--- src/rtl/legv8_pkg.sv ---
// Shared types and encodings for the LEGv8 multi-cycle control path.
// Imported by the opcode-class decoder and the main control FSM.
package legv8_pkg;

  typedef enum logic [3:0] {
    ST_FETCH,
    ST_DECODE,
    ST_R_EXEC,
    ST_R_WB,
    ST_MEM_ADDR,
    ST_MEM_READ,
    ST_MEM_WB,
    ST_MEM_WRITE,
    ST_CBZ_EXEC,
    ST_B_EXEC,
    ST_HALT
  } state_t;

  typedef enum logic [2:0] {
    CLS_R,
    CLS_LD,
    CLS_ST,
    CLS_CBZ,
    CLS_B,
    CLS_ILLEGAL
  } opclass_t;

  localparam logic [10:0] OP_ADD     = 11'b10001011000;
  localparam logic [10:0] OP_SUB     = 11'b11001011000;
  localparam logic [10:0] OP_AND     = 11'b10001010000;
  localparam logic [10:0] OP_ORR     = 11'b10101010000;
  localparam logic [10:0] OP_LDUR    = 11'b11111000010;
  localparam logic [10:0] OP_STUR    = 11'b11111000000;
  localparam logic [7:0]  OP_CBZ_PFX = 8'b10110100;
  localparam logic [5:0]  OP_B_PFX   = 6'b000101;

  // {ALUOp1, ALUOp2}
  localparam logic [1:0] ALUOP_ADD   = 2'b00;
  localparam logic [1:0] ALUOP_RTYPE = 2'b10;
  localparam logic [1:0] ALUOP_PASSB = 2'b01;

  localparam logic [1:0] ALUSRCB_REG     = 2'b00;
  localparam logic [1:0] ALUSRCB_FOUR    = 2'b01;
  localparam logic [1:0] ALUSRCB_IMM     = 2'b10;
  localparam logic [1:0] ALUSRCB_IMM_SH2 = 2'b11;

  localparam logic [1:0] PCSRC_ALU    = 2'b00;
  localparam logic [1:0] PCSRC_ALUOUT = 2'b01;
  localparam logic [1:0] PCSRC_BRANCH = 2'b10;

  typedef struct packed {
    logic       pc_write;
    logic       pc_write_cond;
    logic       ior_d;
    logic       mem_read;
    logic       mem_write;
    logic       ir_write;
    logic       reg2_loc;
    logic       mem_to_reg;
    logic       reg_write;
    logic       alu_src_a;
    logic [1:0] alu_src_b;
    logic [1:0] pc_source;
    logic [1:0] alu_op;
  } ctrl_t;

  // Instructions whose second source register comes from the Rt field.
  function automatic logic reads_rt(input opclass_t cls);
    return (cls == CLS_ST) || (cls == CLS_CBZ);
  endfunction

endpackage

--- src/rtl/legv8_opclass_decode.sv ---
// Combinational classification of the IR opcode field into the
// instruction classes the control FSM sequences.
module legv8_opclass_decode
  import legv8_pkg::*;
(
  input  logic [10:0] op_code,
  output opclass_t    op_class
);

  always_comb begin
    // NOTE: default assigned first so no path through the case can infer a latch.
    op_class = CLS_ILLEGAL;
    if (op_code[10:3] == OP_CBZ_PFX) begin
      op_class = CLS_CBZ;
    end else if (op_code[10:5] == OP_B_PFX) begin
      op_class = CLS_B;
    end else begin
      case (op_code)
        OP_ADD, OP_SUB, OP_AND, OP_ORR: op_class = CLS_R;
        OP_LDUR:                        op_class = CLS_LD;
        OP_STUR:                        op_class = CLS_ST;
        default:                        op_class = CLS_ILLEGAL;
      endcase
    end
  end

endmodule

--- src/rtl/legv8_multicycle_control.sv ---
// Multi-cycle main control FSM for the LEGv8 datapath: sequences
// fetch/decode/execute/memory/writeback and counts retired instructions.
module legv8_multicycle_control
  import legv8_pkg::*;
#(
  parameter int CNT_W = 16
) (
  input  logic             clk,
  input  logic             rst_n,
  input  logic [10:0]      opCodeField,
  input  logic             memReady,
  output logic             pcWrite,
  output logic             pcWriteCond,
  output logic             iorD,
  output logic             memRead,
  output logic             memWrite,
  output logic             irWrite,
  output logic             reg2Loc,
  output logic             memToReg,
  output logic             regWrite,
  output logic             aluSrcA,
  output logic [1:0]       aluSrcB,
  output logic [1:0]       pcSource,
  output logic             ALUOp1,
  output logic             ALUOp2,
  output logic             illegalOp,
  output logic [CNT_W-1:0] instrCount
);

  localparam logic [CNT_W-1:0] CNT_ONE = {{(CNT_W-1){1'b0}}, 1'b1};

  state_t   state;
  opclass_t op_class;
  ctrl_t    ctrl;

  legv8_opclass_decode u_opclass (
    .op_code  (opCodeField),
    .op_class (op_class)
  );

  // NOTE: non-blocking assignments so every register samples pre-edge values.
  always_ff @(posedge clk or negedge rst_n) begin
    if (!rst_n) begin
      state      <= ST_FETCH;
      illegalOp  <= 1'b0;
      instrCount <= '0;
    end else begin
      case (state)
        ST_FETCH: begin
          if (memReady) state <= ST_DECODE;
        end
        ST_DECODE: begin
          case (op_class)
            CLS_R:          state <= ST_R_EXEC;
            CLS_LD, CLS_ST: state <= ST_MEM_ADDR;
            CLS_CBZ:        state <= ST_CBZ_EXEC;
            CLS_B:          state <= ST_B_EXEC;
            default: begin
              state     <= ST_HALT;
              illegalOp <= 1'b1;
            end
          endcase
        end
        ST_R_EXEC: state <= ST_R_WB;
        ST_R_WB: begin
          state      <= ST_FETCH;
          instrCount <= instrCount + CNT_ONE;
        end
        ST_MEM_ADDR: begin
          state <= (op_class == CLS_ST) ? ST_MEM_WRITE : ST_MEM_READ;
        end
        ST_MEM_READ: begin
          if (memReady) state <= ST_MEM_WB;
        end
        ST_MEM_WB: begin
          state      <= ST_FETCH;
          instrCount <= instrCount + CNT_ONE;
        end
        ST_MEM_WRITE: begin
          if (memReady) begin
            state      <= ST_FETCH;
            instrCount <= instrCount + CNT_ONE;
          end
        end
        ST_CBZ_EXEC, ST_B_EXEC: begin
          state      <= ST_FETCH;
          instrCount <= instrCount + CNT_ONE;
        end
        ST_HALT: state <= ST_HALT;
        default: state <= ST_FETCH;
      endcase
    end
  end

  // Moore decode; only the memory-handshake strobes look at memReady.
  always_comb begin
    ctrl = '0;
    case (state)
      ST_FETCH: begin
        ctrl.mem_read  = 1'b1;
        ctrl.alu_src_b = ALUSRCB_FOUR;
        ctrl.alu_op    = ALUOP_ADD;
        ctrl.pc_source = PCSRC_ALU;
        ctrl.ir_write  = memReady;
        ctrl.pc_write  = memReady;
      end
      ST_DECODE: begin
        ctrl.alu_src_b = ALUSRCB_IMM_SH2;
        ctrl.alu_op    = ALUOP_ADD;
        ctrl.reg2_loc  = reads_rt(op_class);
      end
      ST_R_EXEC: begin
        ctrl.alu_src_a = 1'b1;
        ctrl.alu_src_b = ALUSRCB_REG;
        ctrl.alu_op    = ALUOP_RTYPE;
      end
      ST_R_WB: begin
        ctrl.reg_write = 1'b1;
      end
      ST_MEM_ADDR: begin
        ctrl.alu_src_a = 1'b1;
        ctrl.alu_src_b = ALUSRCB_IMM;
        ctrl.alu_op    = ALUOP_ADD;
        ctrl.reg2_loc  = (op_class == CLS_ST);
      end
      ST_MEM_READ: begin
        ctrl.mem_read = 1'b1;
        ctrl.ior_d    = 1'b1;
      end
      ST_MEM_WB: begin
        ctrl.reg_write  = 1'b1;
        ctrl.mem_to_reg = 1'b1;
      end
      ST_MEM_WRITE: begin
        ctrl.mem_write = 1'b1;
        ctrl.ior_d     = 1'b1;
        ctrl.reg2_loc  = 1'b1;
      end
      ST_CBZ_EXEC: begin
        ctrl.alu_src_a     = 1'b1;
        ctrl.alu_src_b     = ALUSRCB_REG;
        ctrl.reg2_loc      = 1'b1;
        ctrl.alu_op        = ALUOP_PASSB;
        ctrl.pc_write_cond = 1'b1;
        ctrl.pc_source     = PCSRC_ALUOUT;
      end
      ST_B_EXEC: begin
        ctrl.pc_write  = 1'b1;
        ctrl.pc_source = PCSRC_BRANCH;
      end
      default: ctrl = '0;
    endcase
  end

  assign pcWrite     = ctrl.pc_write;
  assign pcWriteCond = ctrl.pc_write_cond;
  assign iorD        = ctrl.ior_d;
  assign memRead     = ctrl.mem_read;
  assign memWrite    = ctrl.mem_write;
  assign irWrite     = ctrl.ir_write;
  assign reg2Loc     = ctrl.reg2_loc;
  assign memToReg    = ctrl.mem_to_reg;
  assign regWrite    = ctrl.reg_write;
  assign aluSrcA     = ctrl.alu_src_a;
  assign aluSrcB     = ctrl.alu_src_b;
  assign pcSource    = ctrl.pc_source;
  assign ALUOp1      = ctrl.alu_op[1];
  assign ALUOp2      = ctrl.alu_op[0];

endmodule
--- config.mk ---
export PLATFORM = ihp-sg13g2
export DESIGN_NAME = legv8_multicycle_control
export DESIGN_NICKNAME = d
export VERILOG_FILES = /design/src/rtl/legv8_pkg.sv /design/src/rtl/legv8_opclass_decode.sv /design/src/rtl/legv8_multicycle_control.sv
export SDC_FILE = /design/constraint.sdc
export NUM_CORES = 1
export LEC_CHECK = 0
export ABC_AREA = 1
export BUFFER_PORTS_ARGS = -buffer_cell sg13g2_buf_2
export CORE_UTILIZATION = 30
export DETAILED_ROUTE_END_ITERATION = 8
export MAX_ROUTING_LAYER = Metal4
export PLACE_DENSITY = 0.52
export SLEW_MARGIN = 20
export SYNTH_ARGS = -nofsm -noshare
export SYNTH_HDL_FRONTEND = slang
export SYNTH_SLANG_ARGS = --single-unit
--- constraint.sdc ---
create_clock -name clk -period 1.3 [get_ports clk]
set_input_delay 0.325 -clock clk [delete_from_list [all_inputs] [get_ports clk]]
set_output_delay 0.325 -clock clk [all_outputs]
set_load 0.02 [all_outputs]
# [Yosys cells after proc, flatten, opt, wreduce, memory -nomap -nowiden]
# Index checks and enable logic that the tools add are counted.
[totals] reg_bits=21 latchBits=0 in_bits=14 mem_bits_rw=0 out_inout_bits=33 elab_cells=70 memories=0 rom_bits=0
[op_classes] n_eq_ne=25 reduce_logical=16 add_sub_neg=1 div=0 n_mux=24 multipliers=0 bitwise=1 magnitude_cmp=0 shift=0
[ops] cell="equality test 11 bit (second input constant)" count=6
[ops] cell="one-hot mux 16 bit (2 select lines)" count=1
[ops] cell="one-hot mux 4 bit (7 select lines)" count=1
[ops] cell="adder 16 x 1 -> 16 bit (second input constant)" count=1
[ops] cell="equality test 4 x 3 -> 1 bit (second input constant)" count=4
[ops] cell="two-way mux 16 bit" count=1
[ops] cell="one-hot mux 4 bit (4 select lines)" count=1
[ops] cell="equality test 4 bit (second input constant)" count=3
[ops] cell="two-way mux 4 bit" count=3
[ops] cell="OR reduction 2 bit" count=5
[ops] cell="one-hot mux 3 bit (3 select lines)" count=1
[ops] cell="equality test 4 x 2 -> 1 bit (second input constant)" count=2
[ops] cell="equality test 8 bit (second input constant)" count=1
[ops] cell="two-way mux 1 bit" count=8
[ops] cell="one-hot mux 2 bit (2 select lines)" count=2
[ops] cell="OR reduction 4 bit" count=2
[ops] cell="equality test 3 x 2 -> 1 bit (second input constant)" count=2
[ops] cell="equality test 6 x 3 -> 1 bit (second input constant)" count=1
[ops] cell="two-way mux 3 bit" count=2
[ops] cell="inequality test 2 bit (second input constant)" count=3
[ops] cell="one-hot mux 2 bit (3 select lines)" count=1
[ops] cell="OR reduction 5 bit" count=1
[ops] cell="equality test 4 x 1 -> 1 bit (second input constant)" count=1
[ops] cell="zero test 4 bit" count=1
[ops] cell="other kinds (12)" count=13

# [Longest topological paths before layout]
# Gate-level depths: netlist (run 1).
[depth] word_depth=9 ltp_mapped=12 depth_no_buf=12

# [Modules after synthesis]
# From an unflattened synthesis (run 1), not the netlist that was laid out.
[hier_totals] hier_cells=176 area_unflattened_um2=2380.4
[modules_own_cells] module="legv8_multicycle_control" seq_area_each_um2=1028.8 area_per_inst_um2=2086.5 cells_each=141 instances=1
[modules_own_cells] module="legv8_opclass_decode" seq_area_each_um2=0.0 area_per_inst_um2=293.9 cells_each=35 instances=1

# [Worst setup path after synthesis (run 1)]
# No wires, ideal clock.
[synth_path] path_kind="register to register" from="register state[1]" to="register instrCount[12]" synth_period_minus_slack_ns=1.288 path_stages_with_launch=11 required_ns=1.175 setup_ns=0.125 path_slack_ns=0.012 path_buffers=0 arrival_time_ns=1.163 path_cell_list="dfrbpq_1 > inv_4 > nand3_1 > nor2_2 > nor2_2 > nand2_2 > nand2_2 > nor2_2 > nand3_1 > nor2b_1 > xor2_1"
[synth_via] elab_chain_cells=4 word_cells_on_any_way=10 cone_classes="eq/ne (6); mux (1); reduce/logical (3)"
[synth_lines] item="from (decl)" line_no="legv8_multicycle_control.sv:32" rtl="state_t state;"
[synth_lines] item="from (signal assigned)" line_no="legv8_multicycle_control.sv:70" rtl="state <= (op_class == CLS_ST) ? ST_MEM_WRITE : ST_MEM_READ;"
[synth_lines] item="equality test 4 bit (tied with other cells)" line_no="legv8_multicycle_control.sv:48" rtl="case (state)"
[synth_lines] item="OR reduction 4 bit (no line)"
[synth_lines] item="nonzero test 2 bit (no line)"
[synth_lines] item="AND reduction 2 bit (no line)"
[synth_lines] item="to (signal assigned)" line_no="legv8_multicycle_control.sv:67" rtl="instrCount <= instrCount + CNT_ONE;"
[synth_lines] item="to (signal assigned)" line_no="legv8_multicycle_control.sv:77" rtl="instrCount <= instrCount + CNT_ONE;"
[synth_lines] item="to (signal assigned)" line_no="legv8_multicycle_control.sv:82" rtl="instrCount <= instrCount + CNT_ONE;"
[synth_lines] item="to (decl)" line_no="legv8_multicycle_control.sv:27" rtl="output logic [CNT_W-1:0] instrCount"
# Several ways; a longest one is shown, not always the timed one.
# A chain may end at the register's enable or synchronous reset.

# [Final worst setup path (run 1)]
[layout_path] from="input port opCodeField[8]" to="output port reg2Loc"
[layout_via] elab_chain_cells=8 word_cells_on_any_way=16 cone_classes="eq/ne (10); mux (4); reduce/logical (2)"
[layout_lines] item="from (decl)" line_no="legv8_multicycle_control.sv:10" rtl="input logic [10:0] opCodeField,"
[layout_lines] item="equality test 11 bit" line_no="legv8_opclass_decode.sv:18" rtl="case (op_code)"
[layout_lines] item="OR reduction 4 bit" line_no="legv8_opclass_decode.sv:18"
[layout_lines] item="one-hot mux 3 bit (3 select lines)" line_no="legv8_opclass_decode.sv:18"
[layout_lines] item="two-way mux 3 bit" line_no="legv8_opclass_decode.sv:15" rtl="end else if (op_code[10:5] == OP_B_PFX) begin"
[layout_lines] item="two-way mux 3 bit *" line_no="legv8_opclass_decode.sv:13" rtl="if (op_code[10:3] == OP_CBZ_PFX) begin"
[layout_lines] item="equality test 3 x 2 -> 1 bit (on tied branches)" line_no="legv8_pkg.sv:69, legv8_multicycle_control.sv:124"
[layout_lines] item="logical OR 1 bit" line_no="legv8_pkg.sv:69" rtl="return (cls == CLS_ST) || (cls == CLS_CBZ);"
[layout_lines] item="one-hot mux 1 bit (3 select lines) *" line_no="legv8_multicycle_control.sv:98" rtl="case (state)"
[layout_lines] item="to (decl)" line_no="legv8_multicycle_control.sv:18" rtl="output logic reg2Loc,"
# Every way passes the cells marked *; elsewhere a longest branch is shown, timed or not.

==> impl_metrics.ini, run 1 <==
[die]
nWellTaps = 0
rows = 22
start_util_pct = 31.5
die_area_um2 = 14900
die_w_um = 122
core-area_um2 = 7190
fp.dieH_um = 122
top_level_ports = 47

[detailed_routing]
wire_per_inst_um = 18.9
initialDrtViolationCount = 67
drt-pass1-iter-count = 4
final_antenna_net_count = 0
avgViaCountPerCell = 4.74
dr_wl_metal3_um = 1910
drc = 0
wl_um = 5070
vias = 1270
drt-metal2-wl_um = 3040
metal4_length_um = 120

[sta]
max_freq_ghz = 0.728
setup_viol = 3
final.setup_skew_ps = 1.94
rsz0062_at_grt = true
tns_ps = -144
min_period_ps = 1370
maxSlewViolCount = 0
relSlewSlack_pct = 92.2
fanout_violations = 0
post-route-period-util_pct = 106
setup_ws_ps = -73.2
hold_viol = 0
tightest_slew_ps = 197

[synth]
synth_nets = 181
synth.avg_cell_area_um2 = 13.6
synth_seq_cells = 21
syn_area_um2 = 2270
synth-seq-area-share_pct = 45.4
synthCells = 167
yosys_warnings = 1
synth_cell_types = 21

[global_routing]
grt_pass1_vias = 1306
grt_pass1_wl_um = 7600
grt_max_degree = 9
track_usage_pct = 6.34
antenna_found_initial = 0
globalRoute.totalOverflow = 0

[critical_path]
worst-endpoint-required_ps = 980
crit_top_cell = nand2_1
cp_max_fo = 3
cp.arrival_ps = 1050
cp_top_family = simple AND/OR/NAND/NOR gates
cp_slowest_stage_delay_ps = 160
end_kind = primary output
cp_cell_sequence = buf_8 > nand3_1 > nor4_2 > nand2b_1 > o21ai_1 > nand2_1 > nand2_1 > buf_2
path_buf_inv = 2
cp_slowest_cell = nor4_2
critPathKind = primary input to primary output
start_kind = primary input

[clocking]
cts-buffers-inserted = 5
cts_tree = done
cts.sinks = 21
cts_root_buf = buf_4
clk_pin_slew_ps = 40
cts.htree.levels = 2
cts_hold_buf = 0
clk_latency_ps = 190
clockBufferDepth = 2

[pwr]
power.static_leakage_uw = 0.253
powerDensity_nw_per_um2 = 714
ir_drop_mv = 8.35

[final_layout]
fin_cells = 268
area_growth_syn_to_layout_pct = 46.3
layout-drive-gt1-share_pct = 34.0
nFillCells = 484
fin_nets = 281
fin_area_um2 = 3310
diodes = 0

[place]
dp_cells = 239
gp_congestion = 0.655
numPortBuffers = 46
place_area_um2 = 2870
pre_cts_ws_ps = -57.6
hpwl_um = 3960

[hold_path]
hp-class = flip-flop to flip-flop

[status]
violations = negative setup slack
status = finished with violations

[flow_run]
max-cap-violations = 0
==> path summary, 6_finish.rpt <==
check | start | endpoint | slack, ps | cells past startpoint
max reg2reg | state[2]$_DFFE_PN0P_ | instrCount[11]$_DFFE_PN0P_ | 70 | 13
min reg2reg | illegalOp$_DFFE_PN0P_ | illegalOp$_DFFE_PN0P_ | 280 | 1
max in group asynchronous | rst_n | instrCount[4]$_DFFE_PN0P_ | 660 | 2
min in group asynchronous | rst_n | instrCount[13]$_DFFE_PN0P_ | 380 | 1
min | illegalOp$_DFFE_PN0P_ | illegalOp$_DFFE_PN0P_ | 280 | 1
max | opCodeField[8] | reg2Loc | -70 | 8
==> layout by cell type (no fill, tap or decap) <==
cell      instances
inv_1            25
nand2_1          21
nor2b_2           1
a21o_1            1
nand2b_1          6
o21ai_1           6
buf_8             6
nand3b_1          2
buf_1            46
nor2b_1           3
nor4_2            2
nor4_1            3
nand3_1           7
a21oi_1           3
inv_4             4
nor3_2            2
xnor2_1           9
buf_4             5
nor2_1           19
dfrbpq_2          4
dfrbpq_1         17
nand2_2           7
nor3_1            1
xor2_1            3
inv_2             4
buf_2            43
nand4_1           4
a22oi_1           1
nor2_2           13
==> power breakdown <==
| part | switching [uW] | internal, uW |
|---|---|---|
| clock | 142 | 148 |
| combinational | 542 | 385 |
| sequential | 73.6 | 1080 |
==> kinds of logic (layout without fill, tap and decap cells) <==
group,count (synthesis),count (layout),share of synthesized area (%)
buf+inv,32,133,8.33
compound gates,11,11,4.64
xor+xnor,12,12,7.69
simple gates,91,91,33.9
flops,21,21,45.4
==> metrics by stage <==
step,utilization [%],total power (uW),hold WS [ps]
floorplan,-,1650,309
global placement,40.0,2010,275
detailed placement,40.0,2000,278
CTS,42.9,2340,285
global route,46.1,2520,298
finish,46.1,2370,280
==> cell usage after synthesis (all sizes together) <==
master | number | share of area, %
nor2 | 32 | 11
inv | 30 | 7.7
nand2 | 28 | 9.3
dfrbpq | 21 | 45
xnor2 | 9 | 5.8
nand3 | 7 | 2.8
nand2b | 6 | 2.4
o21ai | 6 | 2.4
nor4 | 5 | 2.4
nand4 | 4 | 1.9
nor2b | 4 | 1.6
a21oi | 3 | 1.2
nor3 | 3 | 1.2
xor2 | 3 | 1.9
buf | 2 | 0.64
nand3b | 2 | 1.1
a21o | 1 | 0.56
a22oi | 1 | 0.48
==> repair_timing <==
action                                  4_1_cts  5_1_grt
setup buffers                                 9       12
pin swaps                                     1        8
endpoints found under the setup margin        6       10
gates resized for setup                      14       23
==> layer usage <==
layer	track usage, %	share of wire (%)	vias to the layer above
Metal3	7.16	38	19
Metal5	-	0	-
Metal2	11.3	60	512
Metal4	0.289	2.4	0
Metal1	-	-	739
==> final cells by class <==
class | instances | area, um^2 | area share [%]
multi-input combinational | 114 | 1130 | 34.2
sequential | 21 | 1040 | 31.3
timing repair buffer | 95 | 865 | 26.1
inverter | 30 | 192 | 5.80
clock buffer | 5 | 72.6 | 2.19
clock inverter | 3 | 16.3 | 0.493
==> flip-flops by register name, indices dropped and copies added (netlist names) <==
name	flops
illegalOp	1
instrCount	16
state	4
(Power assumes the default switching activity.)
==> run 2: changes to the inputs <==
--- a/config.mk
+++ b/config.mk
@@ -10,7 +10,7 @@
 export CORE_UTILIZATION = 30
 export DETAILED_ROUTE_END_ITERATION = 8
 export MAX_ROUTING_LAYER = Metal4
-export PLACE_DENSITY = 0.52
+export PLACE_DENSITY_LB_ADDON = 0.05
 export SLEW_MARGIN = 20
 export SYNTH_ARGS = -nofsm -noshare
 export SYNTH_HDL_FRONTEND = slang
==> run 2 against run 1 <==
Against the previous run:
- the run still ends with negative setup slack unresolved
- fmax is 3.5% higher
- clock skew is 2.2 ps higher
- cell area is 3.0% lower
- cell count is 5.2% lower
- flip-flop and latch count stayed put
- utilization is 1.4 points lower
- clock power is 2% higher
- sequential share of layout area is 0.90 points higher
- routed wire length is 0.97% higher
- critical path type unchanged
- highest routed layer unchanged
==> impl_metrics.ini, run 2 (synthesis results as in run 1) <==
[status]
status = finished with violations
violations = negative setup slack

[critical_path]
crit_path_start = opCodeField[5]
end_kind = primary output
worst-endpoint-required_ps = 980
cp_cell_sequence = buf_16 > inv_8 > nor2_2 > nand2_2 > nor4_2 > inv_1 > o21ai_1 > nand2_2 > nand2_2 > buf_8
start_kind = primary input
cp_max_fo = 2
cp_slowest_stage_delay_ps = 130
path_buf_inv = 4
cp_slowest_cell = nor4_2
critPathKind = primary input to primary output
worstReg2RegStart = state[1]$_DFFE_PN0P_
crit_top_cell = nand2_2
cp_top_family = simple AND/OR/NAND/NOR gates
cp.arrival_ps = 1000

[place]
gp_congestion = 0.709
numPortBuffers = 46
dp_cells = 237
hpwl_um = 4030

[clocking]
clockBufferDepth = 2
cts_tree = done
clk_pin_slew_ps = 40
cts_root_buf = buf_4
cts-buffers-inserted = 5
cts.htree.levels = 2
cts.sinks = 21
clk_latency_ps = 190

[sta]
tns_ps = -26.6
max_freq_ghz = 0.754
maxSlewViolCount = 0
rsz0062_at_grt = true
fanout_violations = 0
min_period_ps = 1330
relSlewSlack_pct = 90.7
tightest_slew_ps = 234
final.setup_skew_ps = 4.12
setup_viol = 1
post-route-period-util_pct = 102
setup_ws_ps = -26.6
hold_viol = 0

[final_layout]
largest_reg_flops = 16
fin_cells = 254
seqCellArea_um2 = 1030
diodes = 0
layout-drive-gt1-share_pct = 36.6
largestRegisters = instrCount: 16 flops, state: 4 flops, illegalOp: 1 flops
fin_nets = 267
area_growth_syn_to_layout_pct = 42.0
regMostFlops = instrCount
nFillCells = 465
final_cell_mix = 44 x buf_2, 33 x buf_1, 23 x inv_1
multi_input_area_um2 = 1140
layout_commonest_cell = buf_2

[detailed_routing]
initialDrtViolationCount = 39
vias = 1280
wl_um = 5120
drt-metal2-wl_um = 2820
drc = 0
metal4_length_um = 68
final_antenna_net_count = 0
dr_wl_metal3_um = 2230
drt-pass1-iter-count = 4
wire_per_inst_um = 20.2
avgViaCountPerCell = 5.04

[global_routing]
grt_pass1_vias = 1353
globalRoute.totalOverflow = 0
grt_pass1_wl_um = 8220
track_usage_pct = 6.89
grt_max_degree = 9
antenna_found_initial = 0

[die]
start_util_pct = 31.5
core-area_um2 = 7190
fp.dieH_um = 122
die_area_um2 = 14900
rows = 22
die_w_um = 122
top_level_ports = 47
nWellTaps = 0

[pwr]
powerDensity_nw_per_um2 = 737
ir_drop_mv = 4.21
power.static_leakage_uw = 0.261

[hold_path]
hp-class = flip-flop to flip-flop
min_from = instrCount[12]$_DFFE_PN0P_

[flow_run]
max-cap-violations = 0
-- run 2: path summary, 6_finish.rpt --
path | cells after the start | endpoint | slack (ps)
setup / recovery | 10 | reg2Loc | -30
hold / removal | 1 | instrCount[12]$_DFFE_PN0P_ | 280
hold reg to reg | 1 | instrCount[12]$_DFFE_PN0P_ | 280
setup reg to reg | 11 | instrCount[15]$_DFFE_PN0P_ | 40
min in group asynchronous | 1 | instrCount[14]$_DFFE_PN0P_ | 360
max in group asynchronous | 2 | instrCount[2]$_DFFE_PN0P_ | 630
-- run 2: area by class of cell --
| type | instances | area share [%] |
|---|---|---|
| inverters | 30 | 6.20 |
| repair buffers | 81 | 23.5 |
| clock buffers | 5 | 2.26 |
| multi-input cells | 114 | 35.4 |
| flip-flops and latches | 21 | 32.1 |
| clock inverters | 3 | 0.508 |
-- run 2: what timing repair did --
item	4_1_cts	5_1_grt
gates resized for setup	24	15
hold buffers	0	0
setup endpoints to repair	6	15
setup buffers	4	5
cloned	0	0
pin swaps	6	17
-- run 2: report_power, final --
part	switching (uW)	internal, uW	total, uW
Clock	149	149	298
Combinational	547	375	923
Sequential	77.8	1070	1150
-- run 2: per-layer routing --
metal   up-vias  global-route usage (%)  part of all wire (%)
Metal1      710                       -                     -
Metal2      554                    12.3                    55
Metal5        -                       -                     0
Metal4        0                       0                   1.3
Metal3       16                    8.05                    44
-- run 2: metrics by stage --
stage	utilization (%)	area (um^2)	total power [uW]	hold WS (ps)	worst slack, ps
floorplan	-	2270	1650	309	12.0
global placement	39.8	2860	2000	279	-55.4
finish	44.8	3220	2370	285	-26.6
global route	44.8	3220	2520	314	-115
detailed placement	39.8	2860	2000	282	-72.2
CTS	43.3	3110	2380	293	-37.4
==> run 3: changes to the inputs <==
--- a/config.mk
+++ b/config.mk
@@ -14,4 +14,5 @@
 export SLEW_MARGIN = 20
 export SYNTH_ARGS = -nofsm -noshare
 export SYNTH_HDL_FRONTEND = slang
+export SYNTH_HIERARCHICAL = 1
 export SYNTH_SLANG_ARGS = --single-unit
==> run 3 against run 2 <==
Against the previous run:
- the run still ends with negative setup slack unresolved
- synthesized cell count grew 5.4%
- routed wire length rose by 11%
- clock-buffer cell count unchanged
- critical path type unchanged
- largest cell class unchanged
- hold slack got worse by 3.2 ps
==> impl_metrics.ini, run 3 <==
[status]
status = finished with violations
violations = negative setup slack

[synth]
synth_cell_types = 24
synth-seq-area-share_pct = 43.2
synthCells = 176
synth_seq_cells = 21
synth_area_leader_cell = dfrbpq_1
synth_area_leaders = dfrbpq_1 43%, nand2_1 7.6%, nor2_1 7.3%, inv_1 6.6%, xnor2_1 6.1%
yosys_warnings = 4
synth_nets = 190
syn_area_um2 = 2380
synth_flop_cell = dfrbpq_1
yosysTopAreaCellShare_pct = 43.2
synth.avg_cell_area_um2 = 13.5
synthTopCellsByCount = 29 x inv_1, 25 x nand2_1, 24 x nor2_1
synth.most_common_cell = inv_1

[hold_path]
hp-class = flip-flop to flip-flop

[die]
top_level_ports = 47
fp.dieH_um = 124
die_w_um = 124
rows = 23
die_area_um2 = 15400
core-area_um2 = 7720
nWellTaps = 0
start_util_pct = 30.8

[final_layout]
layout_commonest_cell = buf_1
largest_reg_flops = 16
regMostFlops = instrCount
area_growth_syn_to_layout_pct = 49.5
diodes = 0
fin_cells = 279
largestRegisters = instrCount: 16 flops, state: 4 flops, illegalOp: 1 flops
layout-drive-gt1-share_pct = 40.1
fin_nets = 292
final_cell_mix = 46 x buf_1, 45 x buf_2, 24 x inv_1

[sta]
relSlewSlack_pct = 91.9
setup_viol = 4
tightest_slew_ps = 203
max_freq_ghz = 0.685
tns_ps = -424
min_period_ps = 1460
rsz0062_at_grt = true
final.setup_skew_ps = 6.95
fanout_violations = 0
post-route-period-util_pct = 112
hold_viol = 0
maxSlewViolCount = 0
setup_ws_ps = -160

[critical_path]
reg2reg_to = state[1]$_DFFE_PN0P_
cp_slowest_stage_delay_ps = 140
crit_top_cell = nand2_2
cp.arrival_ps = 1140
cp_cell_sequence = buf_16 > nor2_2 > nand2_2 > nor2_2 > nand2_2 > buf_1 > nand2_2 > nand4_1 > nand3_1 > buf_2
cp_top_family = simple AND/OR/NAND/NOR gates
rr_worst_depth = 13
worstReg2RegStart = state[2]$_DFFE_PN0P_
rrSetupSlack_ps = -10
crit_path_start = opCodeField[2]
cp_slowest_cell = nand4_1
path_buf_inv = 3
worst-endpoint-required_ps = 980
endpoint = reg2Loc
start_kind = primary input
critPathKind = primary input to primary output
cp.depth = 10
cp_max_fo = 3
end_kind = primary output

[pwr]
swShare_pct = 35.3
power_frac_comb_pct = 43.4
powerDensity_nw_per_um2 = 732
clockPowerShare_pct = 11.3
power.static_leakage_uw = 0.276
ir_drop_mv = 5.06
power.switching_uw = 919
seqPwrFrac_pct = 45.3
p_int_uw = 1680

[clocking]
cts_root_buf = buf_4
clk_latency_ps = 190
cts_tree = done
clk_pin_slew_ps = 40
cts_hold_buf = 0
cts.sinks = 21
cts.htree.levels = 2
cts-buffers-inserted = 5
clockBufferDepth = 2

[detailed_routing]
wl_um = 5660
metal4_length_um = 99
initialDrtViolationCount = 44
drt-metal2-wl_um = 3510
final_antenna_net_count = 0
drt-pass1-iter-count = 4
dr_wl_metal3_um = 2050
avgViaCountPerCell = 5.03
drc = 0
vias = 1404
wire_per_inst_um = 20.3

[place]
gp_congestion = 0.612
pre_cts_ws_ps = -140
dp_cells = 250
hpwl_um = 4290
numPortBuffers = 46

[flow_run]
max-cap-violations = 0

[global_routing]
grt_max_degree = 9
grt_pass1_wl_um = 8320
grt_pass1_vias = 1387
antenna_found_initial = 0
globalRoute.totalOverflow = 0
track_usage_pct = 6.69
-- run 3: cell type report --
cell class	instances	area (um^2)
Timing Repair Buffer	97	949
Sequential cell	21	1040
Fill cell	509	4160
Inverter	32	216
Multi-Input combinational cell	121	1260
Clock inverter	3	16.3
Clock buffer	5	72.6
-- run 3: power by group through the flow --
| stage | sequential [uW] | combinational, uW | clock (uW) |
|---|---|---|---|
| 4_1_cts | 1170 | 1010 | 302 |
| 6_report | 1180 | 1130 | 294 |
| 2_1_floorplan | 1210 | 516 | 0 |
| 3_5_place_dp | 1170 | 982 | 0 |
| 5_1_grt | 1190 | 1260 | 327 |
| 3_3_place_gp | 1170 | 974 | 0 |
-- run 3: metrics by stage --
stage	utilization, %	instance area, um^2	total power, uW	hold slack, ps
CTS	42.1	3250	2480	283
floorplan	-	2390	1730	320
detailed placement	39.0	3010	2150	271
finish	46.1	3560	2600	281
global placement	39.0	3010	2140	272
global route	46.1	3560	2780	293
-- run 3: logic make-up (layout without fill, tap and decap cells) --
| family | Yosys count | in the layout | share of synthesized area [%] |
|---|---|---|---|
| xor gates and xnor gates | 13 | 13 | 7.93 |
| AOI/OAI and AO/OA | 11 | 11 | 4.49 |
| DFF | 21 | 21 | 43.2 |
| buffers and inverters | 34 | 137 | 8.31 |
| and+or+nand+nor | 97 | 97 | 36.1 |
-- run 3: repair_timing --
action	in CTS	in global routing
gates resized for setup	19	34
endpoints found under the setup margin	6	24
pin swaps	11	13
setup buffers	5	16
-- run 3: per-layer routing --
layer   up-vias  share of wire, %  global-route usage [%]
Metal5        -                 0                       -
Metal4        0               1.7                       0
Metal3       23                36                    6.70
Metal2      608                62                    13.4
Metal1      773                 -                       -
-- run 3: worst register-to-register path, stage delays in order (launching register included) --
cell      delay (ps)
dfrbpq_2         210
inv_2             40
nor2_2            70
inv_2             50
nor3_2           140
nand4_1          150
buf_1            100
buf_1             60
buf_1             60
buf_1             60
buf_1             60
nand3_1           50
nor3_2            40
o21ai_1           90
-- run 3: worst min path at each step --
stage          cells past startpoint                       start                         end  slack [ps]
2_1_floorplan                      1  instrCount[15]$_DFFE_PN0P_  instrCount[15]$_DFFE_PN0P_         320
3_3_place_gp                       1  instrCount[15]$_DFFE_PN0P_  instrCount[15]$_DFFE_PN0P_         270
3_5_place_dp                       1  instrCount[15]$_DFFE_PN0P_  instrCount[15]$_DFFE_PN0P_         270
4_1_cts                            1  instrCount[15]$_DFFE_PN0P_  instrCount[15]$_DFFE_PN0P_         280
5_1_grt                            1  instrCount[15]$_DFFE_PN0P_  instrCount[15]$_DFFE_PN0P_         290
6_report                           1  instrCount[15]$_DFFE_PN0P_  instrCount[15]$_DFFE_PN0P_         280
